File: config.mk
export PLATFORM = asap7
export DESIGN_NAME = multicycle_control
export DESIGN_NICKNAME = d
export VERILOG_FILES = /design/src/rtl/ctrl_pkg.sv /design/src/rtl/ctrl_decode.sv /design/src/rtl/multicycle_control.sv
export SDC_FILE = /design/constraint.sdc
export NUM_CORES = 1
export LEC_CHECK = 0
export BUFFER_PORTS_ARGS = -buffer_cell BUFx4_ASAP7_75t_R
export CAP_MARGIN = 40
export CORE_MARGIN = 2
export CORE_UTILIZATION = 50
export CORNER = BC
export CTS_CLUSTER_DIAMETER = 20
export DETAILED_ROUTE_END_ITERATION = 8
export HOLD_SLACK_MARGIN = 8.0
export PLACE_DENSITY = 0.86
export SKIP_CTS_REPAIR_TIMING = 1
export SLEW_MARGIN = 20
export SYNTH_ARGS = -nofsm -noshare
export SYNTH_HDL_FRONTEND = slang
export SYNTH_HIERARCHICAL = 1
export SYNTH_MINIMUM_KEEP_SIZE = 0
export SYNTH_SLANG_ARGS = --single-unit
File: constraint.sdc
# times in ps, capacitances in fF
create_clock -name clk -period 495 [get_ports clk]
set_input_delay 24.75 -clock clk [delete_from_list [all_inputs] [get_ports clk]]
set_output_delay 24.75 -clock clk [all_outputs]
set_load 0.5 [all_outputs]
File: src/rtl/ctrl_pkg.sv
// Shared constants, state encoding and decoded-field bundle
// for the multi-cycle RV32I control unit.
package ctrl_pkg;

    localparam logic [6:0] OP_R      = 7'b0110011;
    localparam logic [6:0] OP_I      = 7'b0010011;
    localparam logic [6:0] OP_LOAD   = 7'b0000011;
    localparam logic [6:0] OP_STORE  = 7'b0100011;
    localparam logic [6:0] OP_BRANCH = 7'b1100011;
    localparam logic [6:0] OP_JAL    = 7'b1101111;
    localparam logic [6:0] OP_JALR   = 7'b1100111;
    localparam logic [6:0] OP_LUI    = 7'b0110111;
    localparam logic [6:0] OP_AUIPC  = 7'b0010111;

    localparam logic [2:0] IMM_I = 3'd0;
    localparam logic [2:0] IMM_S = 3'd1;
    localparam logic [2:0] IMM_B = 3'd2;
    localparam logic [2:0] IMM_U = 3'd3;
    localparam logic [2:0] IMM_J = 3'd4;

    localparam logic [3:0] ALU_ADD   = 4'b0000;
    localparam logic [3:0] ALU_PASSB = 4'b1111;

    localparam logic [1:0] WB_MEM = 2'd0;
    localparam logic [1:0] WB_ALU = 2'd1;
    localparam logic [1:0] WB_PC4 = 2'd2;

    typedef enum logic [2:0] {
        FETCH     = 3'd0,
        DECODE    = 3'd1,
        EXECUTE   = 3'd2,
        MEM       = 3'd3,
        WRITEBACK = 3'd4,
        TRAP      = 3'd5
    } state_e;

    typedef enum logic [2:0] {
        CL_ALU,
        CL_LOAD,
        CL_STORE,
        CL_BRANCH,
        CL_JUMP
    } iclass_e;

    typedef struct packed {
        logic [2:0] imm_sel;
        logic       alu_src1;
        logic       alu_src2;
        logic [3:0] alu_sel;
        logic       br_un;
        logic       ld_u;
        logic [1:0] wb_sel;
    } dec_t;

    // funct3[2] picks lt vs eq, funct3[0] inverts the sense
    function automatic logic br_taken(input logic [2:0] f3,
                                      input logic       eq,
                                      input logic       lt);
        return f3[2] ? (lt ^ f3[0]) : (eq ^ f3[0]);
    endfunction

endpackage

File: src/rtl/ctrl_decode.sv
// Combinational instruction decoder: datapath selects,
// legality and instruction class from opcode/funct fields.
module ctrl_decode
    import ctrl_pkg::*;
(
    input  logic [6:0] opcode,
    input  logic [2:0] funct3,
    input  logic       funct7_5,
    output dec_t       fields,
    output logic       legal,
    output iclass_e    iclass
);

    always_comb begin
        fields.imm_sel  = IMM_I;
        fields.alu_src1 = 1'b0;
        fields.alu_src2 = 1'b1;
        fields.alu_sel  = ALU_ADD;
        fields.br_un    = 1'b0;
        fields.ld_u     = 1'b0;
        fields.wb_sel   = WB_ALU;
        legal           = 1'b1;
        iclass          = CL_ALU;
        case (opcode)
            OP_R: begin
                fields.alu_src2 = 1'b0;
                fields.alu_sel  = {funct7_5, funct3};
            end
            OP_I: begin
                // only srai uses bit 30; addi etc. carry immediate bits there
                fields.alu_sel = {funct7_5 & (funct3 == 3'b101), funct3};
            end
            OP_LOAD: begin
                iclass        = CL_LOAD;
                fields.ld_u   = funct3[2];
                fields.wb_sel = WB_MEM;
            end
            OP_STORE: begin
                iclass         = CL_STORE;
                fields.imm_sel = IMM_S;
            end
            OP_BRANCH: begin
                iclass          = CL_BRANCH;
                fields.imm_sel  = IMM_B;
                fields.alu_src1 = 1'b1;
                fields.br_un    = funct3[1];
                legal           = (funct3[2:1] != 2'b01);
            end
            OP_JAL: begin
                iclass          = CL_JUMP;
                fields.imm_sel  = IMM_J;
                fields.alu_src1 = 1'b1;
                fields.wb_sel   = WB_PC4;
            end
            OP_JALR: begin
                iclass        = CL_JUMP;
                fields.wb_sel = WB_PC4;
            end
            OP_LUI: begin
                fields.imm_sel = IMM_U;
                fields.alu_sel = ALU_PASSB;
            end
            OP_AUIPC: begin
                fields.imm_sel  = IMM_U;
                fields.alu_src1 = 1'b1;
            end
            default: legal = 1'b0;
        endcase
    end

endmodule

File: src/rtl/multicycle_control.sv
// Multi-cycle RV32I control FSM: fetch/decode/execute/mem/
// writeback sequencing, memory handshake timeout and traps.
module multicycle_control
    import ctrl_pkg::*;
#(
    parameter int XLEN        = 32,
    parameter int MEM_TIMEOUT = 15
) (
    input  logic            clk,
    input  logic            rst,
    input  logic [XLEN-1:0] instr,
    input  logic            mem_ready,
    input  logic            br_eq,
    input  logic            br_lt,
    output logic            ir_we,
    output logic            pc_we,
    output logic            pc_sel,
    output logic            reg_wen,
    output logic [2:0]      imm_sel,
    output logic            alu_src1,
    output logic            alu_src2,
    output logic [3:0]      alu_sel,
    output logic            br_un,
    output logic            mem_req,
    output logic            mem_we,
    output logic            ld_u,
    output logic [1:0]      wb_sel,
    output logic            instr_done,
    output logic            illegal,
    output logic            bus_err,
    output logic [2:0]      state
);

    localparam int CW = (MEM_TIMEOUT > 0) ? $clog2(MEM_TIMEOUT + 1) : 1;

    state_e          state_q, state_d;
    logic [CW-1:0]   wait_q, wait_d;
    logic            illegal_q, illegal_d;
    logic            bus_err_q, bus_err_d;

    dec_t            dec;
    logic            legal;
    iclass_e         iclass;
    logic            timeout;

    logic            req, we, irw, pcw, pcs, rwe, done, fen;

    logic            unused_bits;
    assign unused_bits = ^{instr[XLEN-1:31], instr[29:15], instr[11:7]};

    ctrl_decode u_dec (
        .opcode   (instr[6:0]),
        .funct3   (instr[14:12]),
        .funct7_5 (instr[30]),
        .fields   (dec),
        .legal    (legal),
        .iclass   (iclass)
    );

    assign timeout = (MEM_TIMEOUT != 0) && !mem_ready
                  && (wait_q == CW'(MEM_TIMEOUT));

    always_comb begin
        state_d   = state_q;
        illegal_d = illegal_q;
        bus_err_d = bus_err_q;
        req  = 1'b0;
        we   = 1'b0;
        irw  = 1'b0;
        pcw  = 1'b0;
        pcs  = 1'b0;
        rwe  = 1'b0;
        done = 1'b0;
        fen  = 1'b0;
        case (state_q)
            FETCH: begin
                req = 1'b1;
                if (mem_ready) begin
                    irw     = 1'b1;
                    state_d = DECODE;
                end else if (timeout) begin
                    bus_err_d = 1'b1;
                    state_d   = TRAP;
                end
            end
            DECODE: begin
                fen = 1'b1;
                if (!legal) begin
                    illegal_d = 1'b1;
                    state_d   = TRAP;
                end else begin
                    state_d = EXECUTE;
                end
            end
            EXECUTE: begin
                fen = 1'b1;
                if (iclass == CL_BRANCH) begin
                    pcw     = 1'b1;
                    pcs     = br_taken(instr[14:12], br_eq, br_lt);
                    done    = 1'b1;
                    state_d = FETCH;
                end else if (iclass == CL_LOAD || iclass == CL_STORE) begin
                    state_d = MEM;
                end else begin
                    state_d = WRITEBACK;
                end
            end
            MEM: begin
                fen = 1'b1;
                req = 1'b1;
                we  = (iclass == CL_STORE);
                if (mem_ready) begin
                    if (iclass == CL_STORE) begin
                        pcw     = 1'b1;
                        done    = 1'b1;
                        state_d = FETCH;
                    end else begin
                        state_d = WRITEBACK;
                    end
                end else if (timeout) begin
                    bus_err_d = 1'b1;
                    state_d   = TRAP;
                end
            end
            WRITEBACK: begin
                fen     = 1'b1;
                rwe     = 1'b1;
                pcw     = 1'b1;
                pcs     = (iclass == CL_JUMP);
                done    = 1'b1;
                state_d = FETCH;
            end
            TRAP: state_d = TRAP;
            default: state_d = FETCH;
        endcase
        // every request phase starts with a zero count
        wait_d = (req && !mem_ready) ? wait_q + 1'b1 : '0;
    end

    always_ff @(posedge clk) begin
        if (rst) begin
            state_q   <= FETCH;
            wait_q    <= '0;
            illegal_q <= 1'b0;
            bus_err_q <= 1'b0;
        end else begin
            state_q   <= state_d;
            wait_q    <= wait_d;
            illegal_q <= illegal_d;
            bus_err_q <= bus_err_d;
        end
    end

    assign ir_we      = !rst && irw;
    assign pc_we      = !rst && pcw;
    assign pc_sel     = !rst && pcs;
    assign reg_wen    = !rst && rwe;
    assign mem_req    = !rst && req;
    assign mem_we     = !rst && we;
    assign instr_done = !rst && done;
    assign illegal    = !rst && illegal_q;
    assign bus_err    = !rst && bus_err_q;
    assign state      = rst ? 3'(FETCH) : 3'(state_q);

    assign {imm_sel, alu_src1, alu_src2, alu_sel, br_un, ld_u, wb_sel} =
        (!rst && fen) ? dec : '0;

endmodule

==> report_table.html, run 1 <==
<table>
<tr><th>Metric</th><th>Value</th></tr>
<tr><th colspan="2">Die</th></tr>
<tr><td>Area of the core region</td><td>27.7 µm²</td></tr>
<tr><td>Number of primary I/O pins</td><td>62</td></tr>
<tr><td>Die outline area</td><td>90.0 µm²</td></tr>
<tr><td>Die boundary width</td><td>9.49 µm</td></tr>
<tr><td>Vert. Die Dim</td><td>9.49 µm</td></tr>
<tr><td>Starting density of the core</td><td>54.3%</td></tr>
<tr><td>Number of placement rows</td><td>19</td></tr>
<tr><th colspan="2">GRT</th></tr>
<tr><td>Vias in the first global route</td><td>1262</td></tr>
<tr><td>GR Util All Layers</td><td>4.83%</td></tr>
<tr><td>Global-route wire length before repair</td><td>574 µm</td></tr>
<tr><td>Total gr overflow</td><td>0</td></tr>
<tr><td>Largest net degree at the start of global routing</td><td>21</td></tr>
<tr><th colspan="2">STA</th></tr>
<tr><td>Maximum frequency from static timing analysis</td><td>4.25 GHz</td></tr>
<tr><td>Max-slew violation count</td><td>0</td></tr>
<tr><td>Period utilisation layout</td><td>47.6%</td></tr>
<tr><td>Final-layout setup total negative slack</td><td>0 ps</td></tr>
<tr><td>Worst slew slack as a fraction of its limit</td><td>67.9%</td></tr>
<tr><td>Number of endpoints with negative hold slack in the final report</td><td>0</td></tr>
<tr><td>Clk_skew</td><td>1.34 ps</td></tr>
<tr><td>Smallest setup slack after layout</td><td>260 ps</td></tr>
<tr><td>Unrepaired setup endpoints after global routing</td><td>no</td></tr>
<tr><td>Slew at the pin closest to its max-slew limit</td><td>103 ps</td></tr>
<tr><td>Fin crit period</td><td>235 ps</td></tr>
<tr><td>Number of endpoints failing setup at the final stage</td><td>0</td></tr>
<tr><th colspan="2">Clocking</th></tr>
<tr><td>CTS sink count</td><td>9</td></tr>
<tr><td>Clk pin slew, worst setup/hold paths</td><td>13 ps</td></tr>
<tr><td>TritonCTS clock tree</td><td>done</td></tr>
<tr><td>Number of buffers added by the clock tree synthesis step</td><td>3</td></tr>
<tr><td>Master cell of the clock root buffer</td><td>BUFx2_ASAP7_75t_R</td></tr>
<tr><td>Maximum clock insertion buffer count</td><td>2</td></tr>
<tr><td>Clock insertion delay at the later pin of the skew report</td><td>29 ps</td></tr>
<tr><td>CTS H-tree depth</td><td>1</td></tr>
<tr><th colspan="2">Routing</th></tr>
<tr><td>Number of vias in the routed layout</td><td>1388</td></tr>
<tr><td>M3 Routed Length</td><td>167 µm</td></tr>
<tr><td>Final Routed Wirelength</td><td>360 µm</td></tr>
<tr><td>Post-detailed-route via-to-cell ratio</td><td>6.55</td></tr>
<tr><td>Number of design-rule violations left by the first detailed-router iteration</td><td>38</td></tr>
<tr><td>M4 routed WL</td><td>42 µm</td></tr>
<tr><td>Total DRC errors in the routed layout</td><td>0</td></tr>
<tr><td>Routed Antenna Nets</td><td>0</td></tr>
<tr><td>Drt wl/cell</td><td>1.70 µm</td></tr>
<tr><td>DR pass1 iterations</td><td>4</td></tr>
<tr><td>Routed length on M2</td><td>123 µm</td></tr>
<tr><td>Top layer in use</td><td>M5</td></tr>
<tr><th colspan="2">Synth</th></tr>
<tr><td>Cell area after synthesis</td><td>15.0 µm²</td></tr>
<tr><td>Number of distinct library cells after synthesis</td><td>30</td></tr>
<tr><td>Most common cell in the synthesized netlist</td><td>INVx1_ASAP7_75t_R</td></tr>
<tr><td>FF+latch count, synth</td><td>9</td></tr>
<tr><td>Syn Area/Cell</td><td>0.108 µm²</td></tr>
<tr><td>Synthesized instance count</td><td>139</td></tr>
<tr><td>Flip-flop cell with the highest count after synthesis</td><td>DFFHQNx1_ASAP7_75t_R</td></tr>
<tr><td>Share of synthesized area occupied by flip-flops and latches</td><td>17.4%</td></tr>
<tr><td>Post-synth ARST share</td><td>0%</td></tr>
<tr><td>Post-synth top area cell</td><td>DFFHQNx1_ASAP7_75t_R</td></tr>
<tr><td>Synthesis Warnings</td><td>33</td></tr>
<tr><td>Commonest cells in the netlist</td><td>17 x INVx1_ASAP7_75t_R, 15 x AND3x1_ASAP7_75t_R, 14 x AND3x2_ASAP7_75t_R</td></tr>
<tr><td>Synth top area share</td><td>17.4%</td></tr>
<tr><td>Dominant cells by area after synthesis</td><td>DFFHQNx1_ASAP7_75t_R 17%, AND3x2_ASAP7_75t_R 9.5%, AND3x1_ASAP7_75t_R 8.7%, AND2x2_ASAP7_75t_R 6.4%, AO21x1_ASAP7_75t_R 5.2%</td></tr>
<tr><td>Post-synth net total</td><td>176</td></tr>
<tr><th colspan="2">Critical path</th></tr>
<tr><td>Worst path bufs/invs</td><td>3</td></tr>
<tr><td>Slowest CP cell</td><td>OR4x1_ASAP7_75t_R</td></tr>
<tr><td>Most common cell on crit path</td><td>BUFx4_ASAP7_75t_R</td></tr>
<tr><td>Worst Path Class, Setup</td><td>in -&gt; out</td></tr>
<tr><td>CP endpoint kind</td><td>primary output</td></tr>
<tr><td>Crit path arrival time</td><td>211 ps</td></tr>
<tr><td>CP delay by family, top</td><td>simple AND/OR/NAND/NOR gates</td></tr>
<tr><td>Data required time of the critical path</td><td>470 ps</td></tr>
<tr><td>Peak fanout along the critical path</td><td>8</td></tr>
<tr><td>Element type at the critical path start</td><td>input port</td></tr>
<tr><td>Setup slack of the most critical reg-to-reg path</td><td>340 ps</td></tr>
<tr><td>Critical path, cell by cell</td><td>BUFx4, NAND2x2, OR4x1, INVx1, NOR2x1, AND2x2, AND4x1, AO221x2, BUFx4</td></tr>
<tr><td>Delay of the slowest cell on the worst path</td><td>38 ps</td></tr>
<tr><th colspan="2">Power</th></tr>
<tr><td>Combinational power share</td><td>40.4%</td></tr>
<tr><td>Max VDD drop</td><td>0.00188 V</td></tr>
<tr><td>Reported leakage power</td><td>14.0 nW</td></tr>
<tr><td>Net Switching</td><td>28.6 µW</td></tr>
<tr><td>Register share of total power</td><td>36.8%</td></tr>
<tr><td>Internal power consumption</td><td>59.6 µW</td></tr>
<tr><td>Power density over the cells</td><td>4520 nW/µm²</td></tr>
<tr><td>Proportion of power drawn by the clock network</td><td>22.8%</td></tr>
<tr><td>Switching share of power</td><td>32.5%</td></tr>
<tr><th colspan="2">Finish</th></tr>
<tr><td>Syn-to-layout area delta</td><td>29.7%</td></tr>
<tr><td>Count of fill cells added during filler insertion</td><td>167</td></tr>
<tr><td>Total Nets Final</td><td>212</td></tr>
<tr><td>Fraction of layout cells with a size suffix above 1</td><td>50.6%</td></tr>
<tr><td>Number of antenna cells inserted</td><td>0</td></tr>
<tr><th colspan="2">Place</th></tr>
<tr><td>Buffers on Ports</td><td>40</td></tr>
<tr><td>Final RePlAce weighted congestion</td><td>0.508</td></tr>
<tr><td>Worst slack, placed</td><td>260 ps</td></tr>
<tr><td>Detailed-placement wirelength estimate</td><td>310 µm</td></tr>
<tr><th colspan="2">Run status</th></tr>
<tr><td>Result of the run</td><td>completed</td></tr>
<tr><th colspan="2">Min path</th></tr>
<tr><td>Hold Path Class</td><td>in -&gt; reg</td></tr>
<tr><th colspan="2">Flow run</th></tr>
<tr><td>MaxCap Viol Count</td><td>0</td></tr>
</table>
-- stage by stage --
step                power (mW)  area [µm²]  util (%)  cells  hold slack [ps]
floorplan               0.0598        15.0         -    139             31.7
global placement        0.0686        19.2      69.4    208             37.4
detailed placement      0.0691        19.2      69.4    208             38.1
CTS                     0.0887        19.5      70.5    212             9.09
global route            0.0912        19.5      70.5    212             8.44
finish                  0.0882        19.5      70.5    212             9.25
-- cell families after synthesis --
logic type / after synthesis / share of synthesized area (%)
DFF: 9 / 17.4
and+or+nand+nor: 73 / 46.8
buffers and inverters: 26 / 11.6
xor gates and xnor gates: 5 / 5.52
AOI/OAI and AO/OA: 26 / 18.6
-- worst reg2reg max path, stage by stage, from the launching register on --
cell,delay (ps)
DFFHQNx1_ASAP7_75t_R,57
XNOR2x1_ASAP7_75t_R,23
AND3x2_ASAP7_75t_R,29
AND2x4_ASAP7_75t_R,18
AND3x2_ASAP7_75t_R,20
-- worst paths after layout --
path,startpoint,end,cells after the start
max,instr[5],instr_done,9
min,rst,illegal_q,2
max reg2reg,state_q[1],wait_q[3],4
min reg2reg,illegal_q,illegal_q,1
-- power by group through the flow --
stage | sequential [mW] | clock, mW | combinational (mW)
2_1_floorplan | 0.0325 | 0 | 0.0273
4_1_cts | 0.0325 | 0.0204 | 0.0359
3_5_place_dp | 0.0334 | 0 | 0.0358
6_report | 0.0325 | 0.0201 | 0.0356
3_3_place_gp | 0.0333 | 0 | 0.0353
5_1_grt | 0.0327 | 0.0213 | 0.0372
-- registers in the layout, summed over array words and instances (netlist names) --
signal,count
wait_q,4
state_q,3
bus_err_q,1
illegal_q,1
-- cell usage in the layout (no fill, tap or decap) --
master,instances
OR3x1_ASAP7_75t_R,3
NAND2x1_ASAP7_75t_R,5
NAND2x2_ASAP7_75t_R,1
AND5x1_ASAP7_75t_R,1
OA211x2_ASAP7_75t_R,2
AO21x1_ASAP7_75t_R,9
AO222x2_ASAP7_75t_R,1
INVx1_ASAP7_75t_R,17
AO22x1_ASAP7_75t_R,1
AND3x2_ASAP7_75t_R,14
NOR2x2_ASAP7_75t_R,2
AND4x1_ASAP7_75t_R,4
OAI21x1_ASAP7_75t_R,1
XNOR2x1_ASAP7_75t_R,2
AO32x1_ASAP7_75t_R,4
AND3x1_ASAP7_75t_R,15
XOR2x2_ASAP7_75t_R,3
OA21x2_ASAP7_75t_R,6
BUFx4_ASAP7_75t_R,40
AO221x2_ASAP7_75t_R,1
OR4x1_ASAP7_75t_R,5
AND2x2_ASAP7_75t_R,11
OR2x2_ASAP7_75t_R,1
DFFHQNx1_ASAP7_75t_R,9
AOI21x1_ASAP7_75t_R,1
BUFx2_ASAP7_75t_R,4
AND2x4_ASAP7_75t_R,2
NOR2x1_ASAP7_75t_R,9
-- layer usage --
| metal | GRT usage, % | up-vias |
|---|---|---|
| M3 | 9.61 | 109 |
| M7 | 0 | - |
| M4 | 1.99 | 31 |
| M2 | 9.58 | 696 |
| M1 | - | 552 |
| M5 | 2.34 | 0 |
| M6 | 0 | 0 |
-- layout make-up --
type / count / area, µm² / area share [%]
Clock buffer: 4 / 0.292 / 1.49
Inverter: 17 / 0.744 / 3.81
Multi-Input combinational cell: 104 / 10.7 / 54.7
Sequential cell: 9 / 2.62 / 13.4
Tap cell: 38 / 1.11 / 5.68
Timing Repair Buffer: 40 / 4.08 / 20.9
No activity file was read; power rests on OpenSTA's default activity.
==> run 2: changes to the inputs <==
--- a/config.mk
+++ b/config.mk
@@ -8,12 +8,12 @@
 export BUFFER_PORTS_ARGS = -buffer_cell BUFx4_ASAP7_75t_R
 export CAP_MARGIN = 40
 export CORE_MARGIN = 2
-export CORE_UTILIZATION = 50
+export CORE_UTILIZATION = 47
 export CORNER = BC
 export CTS_CLUSTER_DIAMETER = 20
 export DETAILED_ROUTE_END_ITERATION = 8
 export HOLD_SLACK_MARGIN = 8.0
-export PLACE_DENSITY = 0.86
+export PLACE_DENSITY = 0.82
 export SKIP_CTS_REPAIR_TIMING = 1
 export SLEW_MARGIN = 20
 export SYNTH_ARGS = -nofsm -noshare
==> constraint.sdc (replaced) <==
# times in ps, capacitances in fF
create_clock -name clk -period 240 [get_ports clk]
set_input_delay 12 -clock clk [delete_from_list [all_inputs] [get_ports clk]]
set_output_delay 12 -clock clk [all_outputs]
set_load 0.5 [all_outputs]
==> run 2 against run 1 <==
Non-clock buffer count increased by 3. Via count down 2.4%. Hold slack improved by 11 ps. Sequential share of layout area down 0.20 points. Critical path type unchanged. Critical endpoint unchanged.
==> report_table.html, run 2 (synthesis results as in run 1) <==
<table>
<tr><th>Metric</th><th>Value</th></tr>
<tr><th colspan="2">Routing</th></tr>
<tr><td>Drt wl/cell</td><td>1.69 µm</td></tr>
<tr><td>Number of vias in the routed layout</td><td>1354</td></tr>
<tr><td>M4 routed WL</td><td>34 µm</td></tr>
<tr><td>DR pass1 iterations</td><td>4</td></tr>
<tr><td>Post-detailed-route via-to-cell ratio</td><td>6.24</td></tr>
<tr><td>Routed Antenna Nets</td><td>0</td></tr>
<tr><td>Final Routed Wirelength</td><td>366 µm</td></tr>
<tr><td>Total DRC errors in the routed layout</td><td>0</td></tr>
<tr><td>Number of design-rule violations left by the first detailed-router iteration</td><td>16</td></tr>
<tr><td>Routed length on M2</td><td>123 µm</td></tr>
<tr><td>M3 Routed Length</td><td>172 µm</td></tr>
<tr><th colspan="2">Clocking</th></tr>
<tr><td>Clock insertion delay at the later pin of the skew report</td><td>29 ps</td></tr>
<tr><td>TritonCTS clock tree</td><td>done</td></tr>
<tr><td>Number of buffers added by the clock tree synthesis step</td><td>3</td></tr>
<tr><td>Maximum clock insertion buffer count</td><td>2</td></tr>
<tr><td>Clk pin slew, worst setup/hold paths</td><td>14 ps</td></tr>
<tr><td>CTS H-tree depth</td><td>1</td></tr>
<tr><td>CTS sink count</td><td>9</td></tr>
<tr><td>Master cell of the clock root buffer</td><td>BUFx2_ASAP7_75t_R</td></tr>
<tr><th colspan="2">Critical path</th></tr>
<tr><td>Critical path, cell by cell</td><td>BUFx4, NAND2x2, OR4x1, INVx1, NOR2x1, AND2x2, AND4x1, AO221x2, BUFx4</td></tr>
<tr><td>Slowest CP cell</td><td>OR4x1_ASAP7_75t_R</td></tr>
<tr><td>Worst Path Class, Setup</td><td>in -&gt; out</td></tr>
<tr><td>CP delay by family, top</td><td>simple AND/OR/NAND/NOR gates</td></tr>
<tr><td>Crit path arrival time</td><td>200 ps</td></tr>
<tr><td>Data required time of the critical path</td><td>228 ps</td></tr>
<tr><td>Element type at the critical path start</td><td>input port</td></tr>
<tr><td>Peak fanout along the critical path</td><td>8</td></tr>
<tr><td>Delay of the slowest cell on the worst path</td><td>38 ps</td></tr>
<tr><td>Most common cell on crit path</td><td>BUFx4_ASAP7_75t_R</td></tr>
<tr><td>CP endpoint kind</td><td>primary output</td></tr>
<tr><td>Worst path bufs/invs</td><td>3</td></tr>
<tr><th colspan="2">Finish</th></tr>
<tr><td>Fraction of layout cells with a size suffix above 1</td><td>51.4%</td></tr>
<tr><td>Most flops, register</td><td>wait_q</td></tr>
<tr><td>Final Cell Area</td><td>19.8 µm²</td></tr>
<tr><td>Top library cells by usage in the layout, fill and taps aside</td><td>40 x BUFx4_ASAP7_75t_R, 17 x INVx1_ASAP7_75t_R, 15 x AND3x1_ASAP7_75t_R</td></tr>
<tr><td>Utilization after layout</td><td>66.0%</td></tr>
<tr><td>Flip-flop count of the largest register, all copies and words added</td><td>4</td></tr>
<tr><td>Syn-to-layout area delta</td><td>31.7%</td></tr>
<tr><td>Largest registers</td><td>wait_q x4, state_q x3</td></tr>
<tr><td>Total Nets Final</td><td>215</td></tr>
<tr><td>Number of antenna cells inserted</td><td>0</td></tr>
<tr><td>Most common cell after layout, fill and taps aside</td><td>BUFx4_ASAP7_75t_R</td></tr>
<tr><th colspan="2">GRT</th></tr>
<tr><td>GR Util All Layers</td><td>4.76%</td></tr>
<tr><td>Largest net degree at the start of global routing</td><td>20</td></tr>
<tr><td>Total gr overflow</td><td>0</td></tr>
<tr><td>M4 Use GR</td><td>1.56%</td></tr>
<tr><td>M2 Track Usage GR</td><td>9.11%</td></tr>
<tr><td>Gr busiest metal</td><td>M3</td></tr>
<tr><td>Global routing usage on M3</td><td>10.0%</td></tr>
<tr><td>Vias in the first global route</td><td>1349</td></tr>
<tr><td>Global-route wire length before repair</td><td>585 µm</td></tr>
<tr><th colspan="2">STA</th></tr>
<tr><td>Max-slew violation count</td><td>0</td></tr>
<tr><td>Worst slew slack as a fraction of its limit</td><td>78.8%</td></tr>
<tr><td>Number of endpoints with negative hold slack in the final report</td><td>0</td></tr>
<tr><td>Smallest setup slack after layout</td><td>28.0 ps</td></tr>
<tr><td>Unrepaired setup endpoints after global routing</td><td>no</td></tr>
<tr><td>Clk_skew</td><td>1.68 ps</td></tr>
<tr><td>Slew at the pin closest to its max-slew limit</td><td>67.9 ps</td></tr>
<tr><td>Maximum frequency from static timing analysis</td><td>4.72 GHz</td></tr>
<tr><td>Fin crit period</td><td>212 ps</td></tr>
<tr><td>Final-layout setup total negative slack</td><td>0 ps</td></tr>
<tr><td>Period utilisation layout</td><td>88.3%</td></tr>
<tr><td>Number of endpoints failing setup at the final stage</td><td>0</td></tr>
<tr><th colspan="2">Die</th></tr>
<tr><td>Vert. Die Dim</td><td>9.66 µm</td></tr>
<tr><td>Die outline area</td><td>93.3 µm²</td></tr>
<tr><td>Starting density of the core</td><td>50.1%</td></tr>
<tr><td>Number of placement rows</td><td>20</td></tr>
<tr><td>Area of the core region</td><td>30.0 µm²</td></tr>
<tr><td>Die boundary width</td><td>9.66 µm</td></tr>
<tr><td>Number of primary I/O pins</td><td>62</td></tr>
<tr><th colspan="2">Power</th></tr>
<tr><td>Total design power</td><td>184 µW</td></tr>
<tr><td>Max VDD drop</td><td>0.00520 V</td></tr>
<tr><td>Reported leakage power</td><td>14.2 nW</td></tr>
<tr><td>Power density over the cells</td><td>9270 nW/µm²</td></tr>
<tr><th colspan="2">Place</th></tr>
<tr><td>Detailed-placement wirelength estimate</td><td>314 µm</td></tr>
<tr><td>Worst slack, placed</td><td>28.9 ps</td></tr>
<tr><td>Final RePlAce weighted congestion</td><td>0.497</td></tr>
<tr><td>Placed inst area</td><td>19.4 µm²</td></tr>
<tr><td>Buffers on Ports</td><td>40</td></tr>
<tr><th colspan="2">Flow run</th></tr>
<tr><td>MaxCap Viol Count</td><td>0</td></tr>
<tr><th colspan="2">Min path</th></tr>
<tr><td>Hold Path Class</td><td>in -&gt; reg</td></tr>
<tr><th colspan="2">Run status</th></tr>
<tr><td>Result of the run</td><td>completed</td></tr>
</table>
[run 2: cell types whose count changed in the layout (fill, tap and decap cells not counted), sizes merged]
cell,delta
BUF,+3
[run 2: through the flow]
stage / std cells / hold slack [ps]
2_1_floorplan: 139 / 19.0
3_3_place_gp: 211 / 28.0
3_5_place_dp: 211 / 28.4
4_1_cts: 215 / -3.73
5_1_grt: 217 / 20.4
6_report: 217 / 19.9
[run 2: worst min-delay path: cells and delay by family]
kind / cells / cell delay [ps]
AO/OA/AOI/OAI: 1 / 5
buffers and inverters: 3 / 43
[run 2: worst paths after layout]
path	startpoint	end	slack, ps	cells after the start
min	rst	illegal_q	20	4
max	instr[5]	instr_done	28	9
min reg2reg	illegal_q	illegal_q	39	1
max reg2reg	state_q[1]	wait_q[3]	85	4
[run 2: where the power goes]
group          internal (mW)  switching, mW  total (mW)
Clock                 0.0220         0.0199      0.0420
Combinational         0.0404         0.0341      0.0745
Sequential            0.0614        0.00583      0.0672
[run 2: per-layer routing]
layer / up-vias / share of wire, %
M6: 0 / 0
M4: 29 / 9.3
M3: 82 / 47
M2: 685 / 34
M5: 0 / 9.8
M1: 558 / -
M7: - / 0
[run 2: area by class of cell]
type	count	area, µm²
multi-input cells	104	10.7
flip-flops and latches	9	2.62
repair buffers	43	4.32
fillers	189	10.2
well taps	40	1.17
clock buffers	4	0.292
inverters	17	0.744
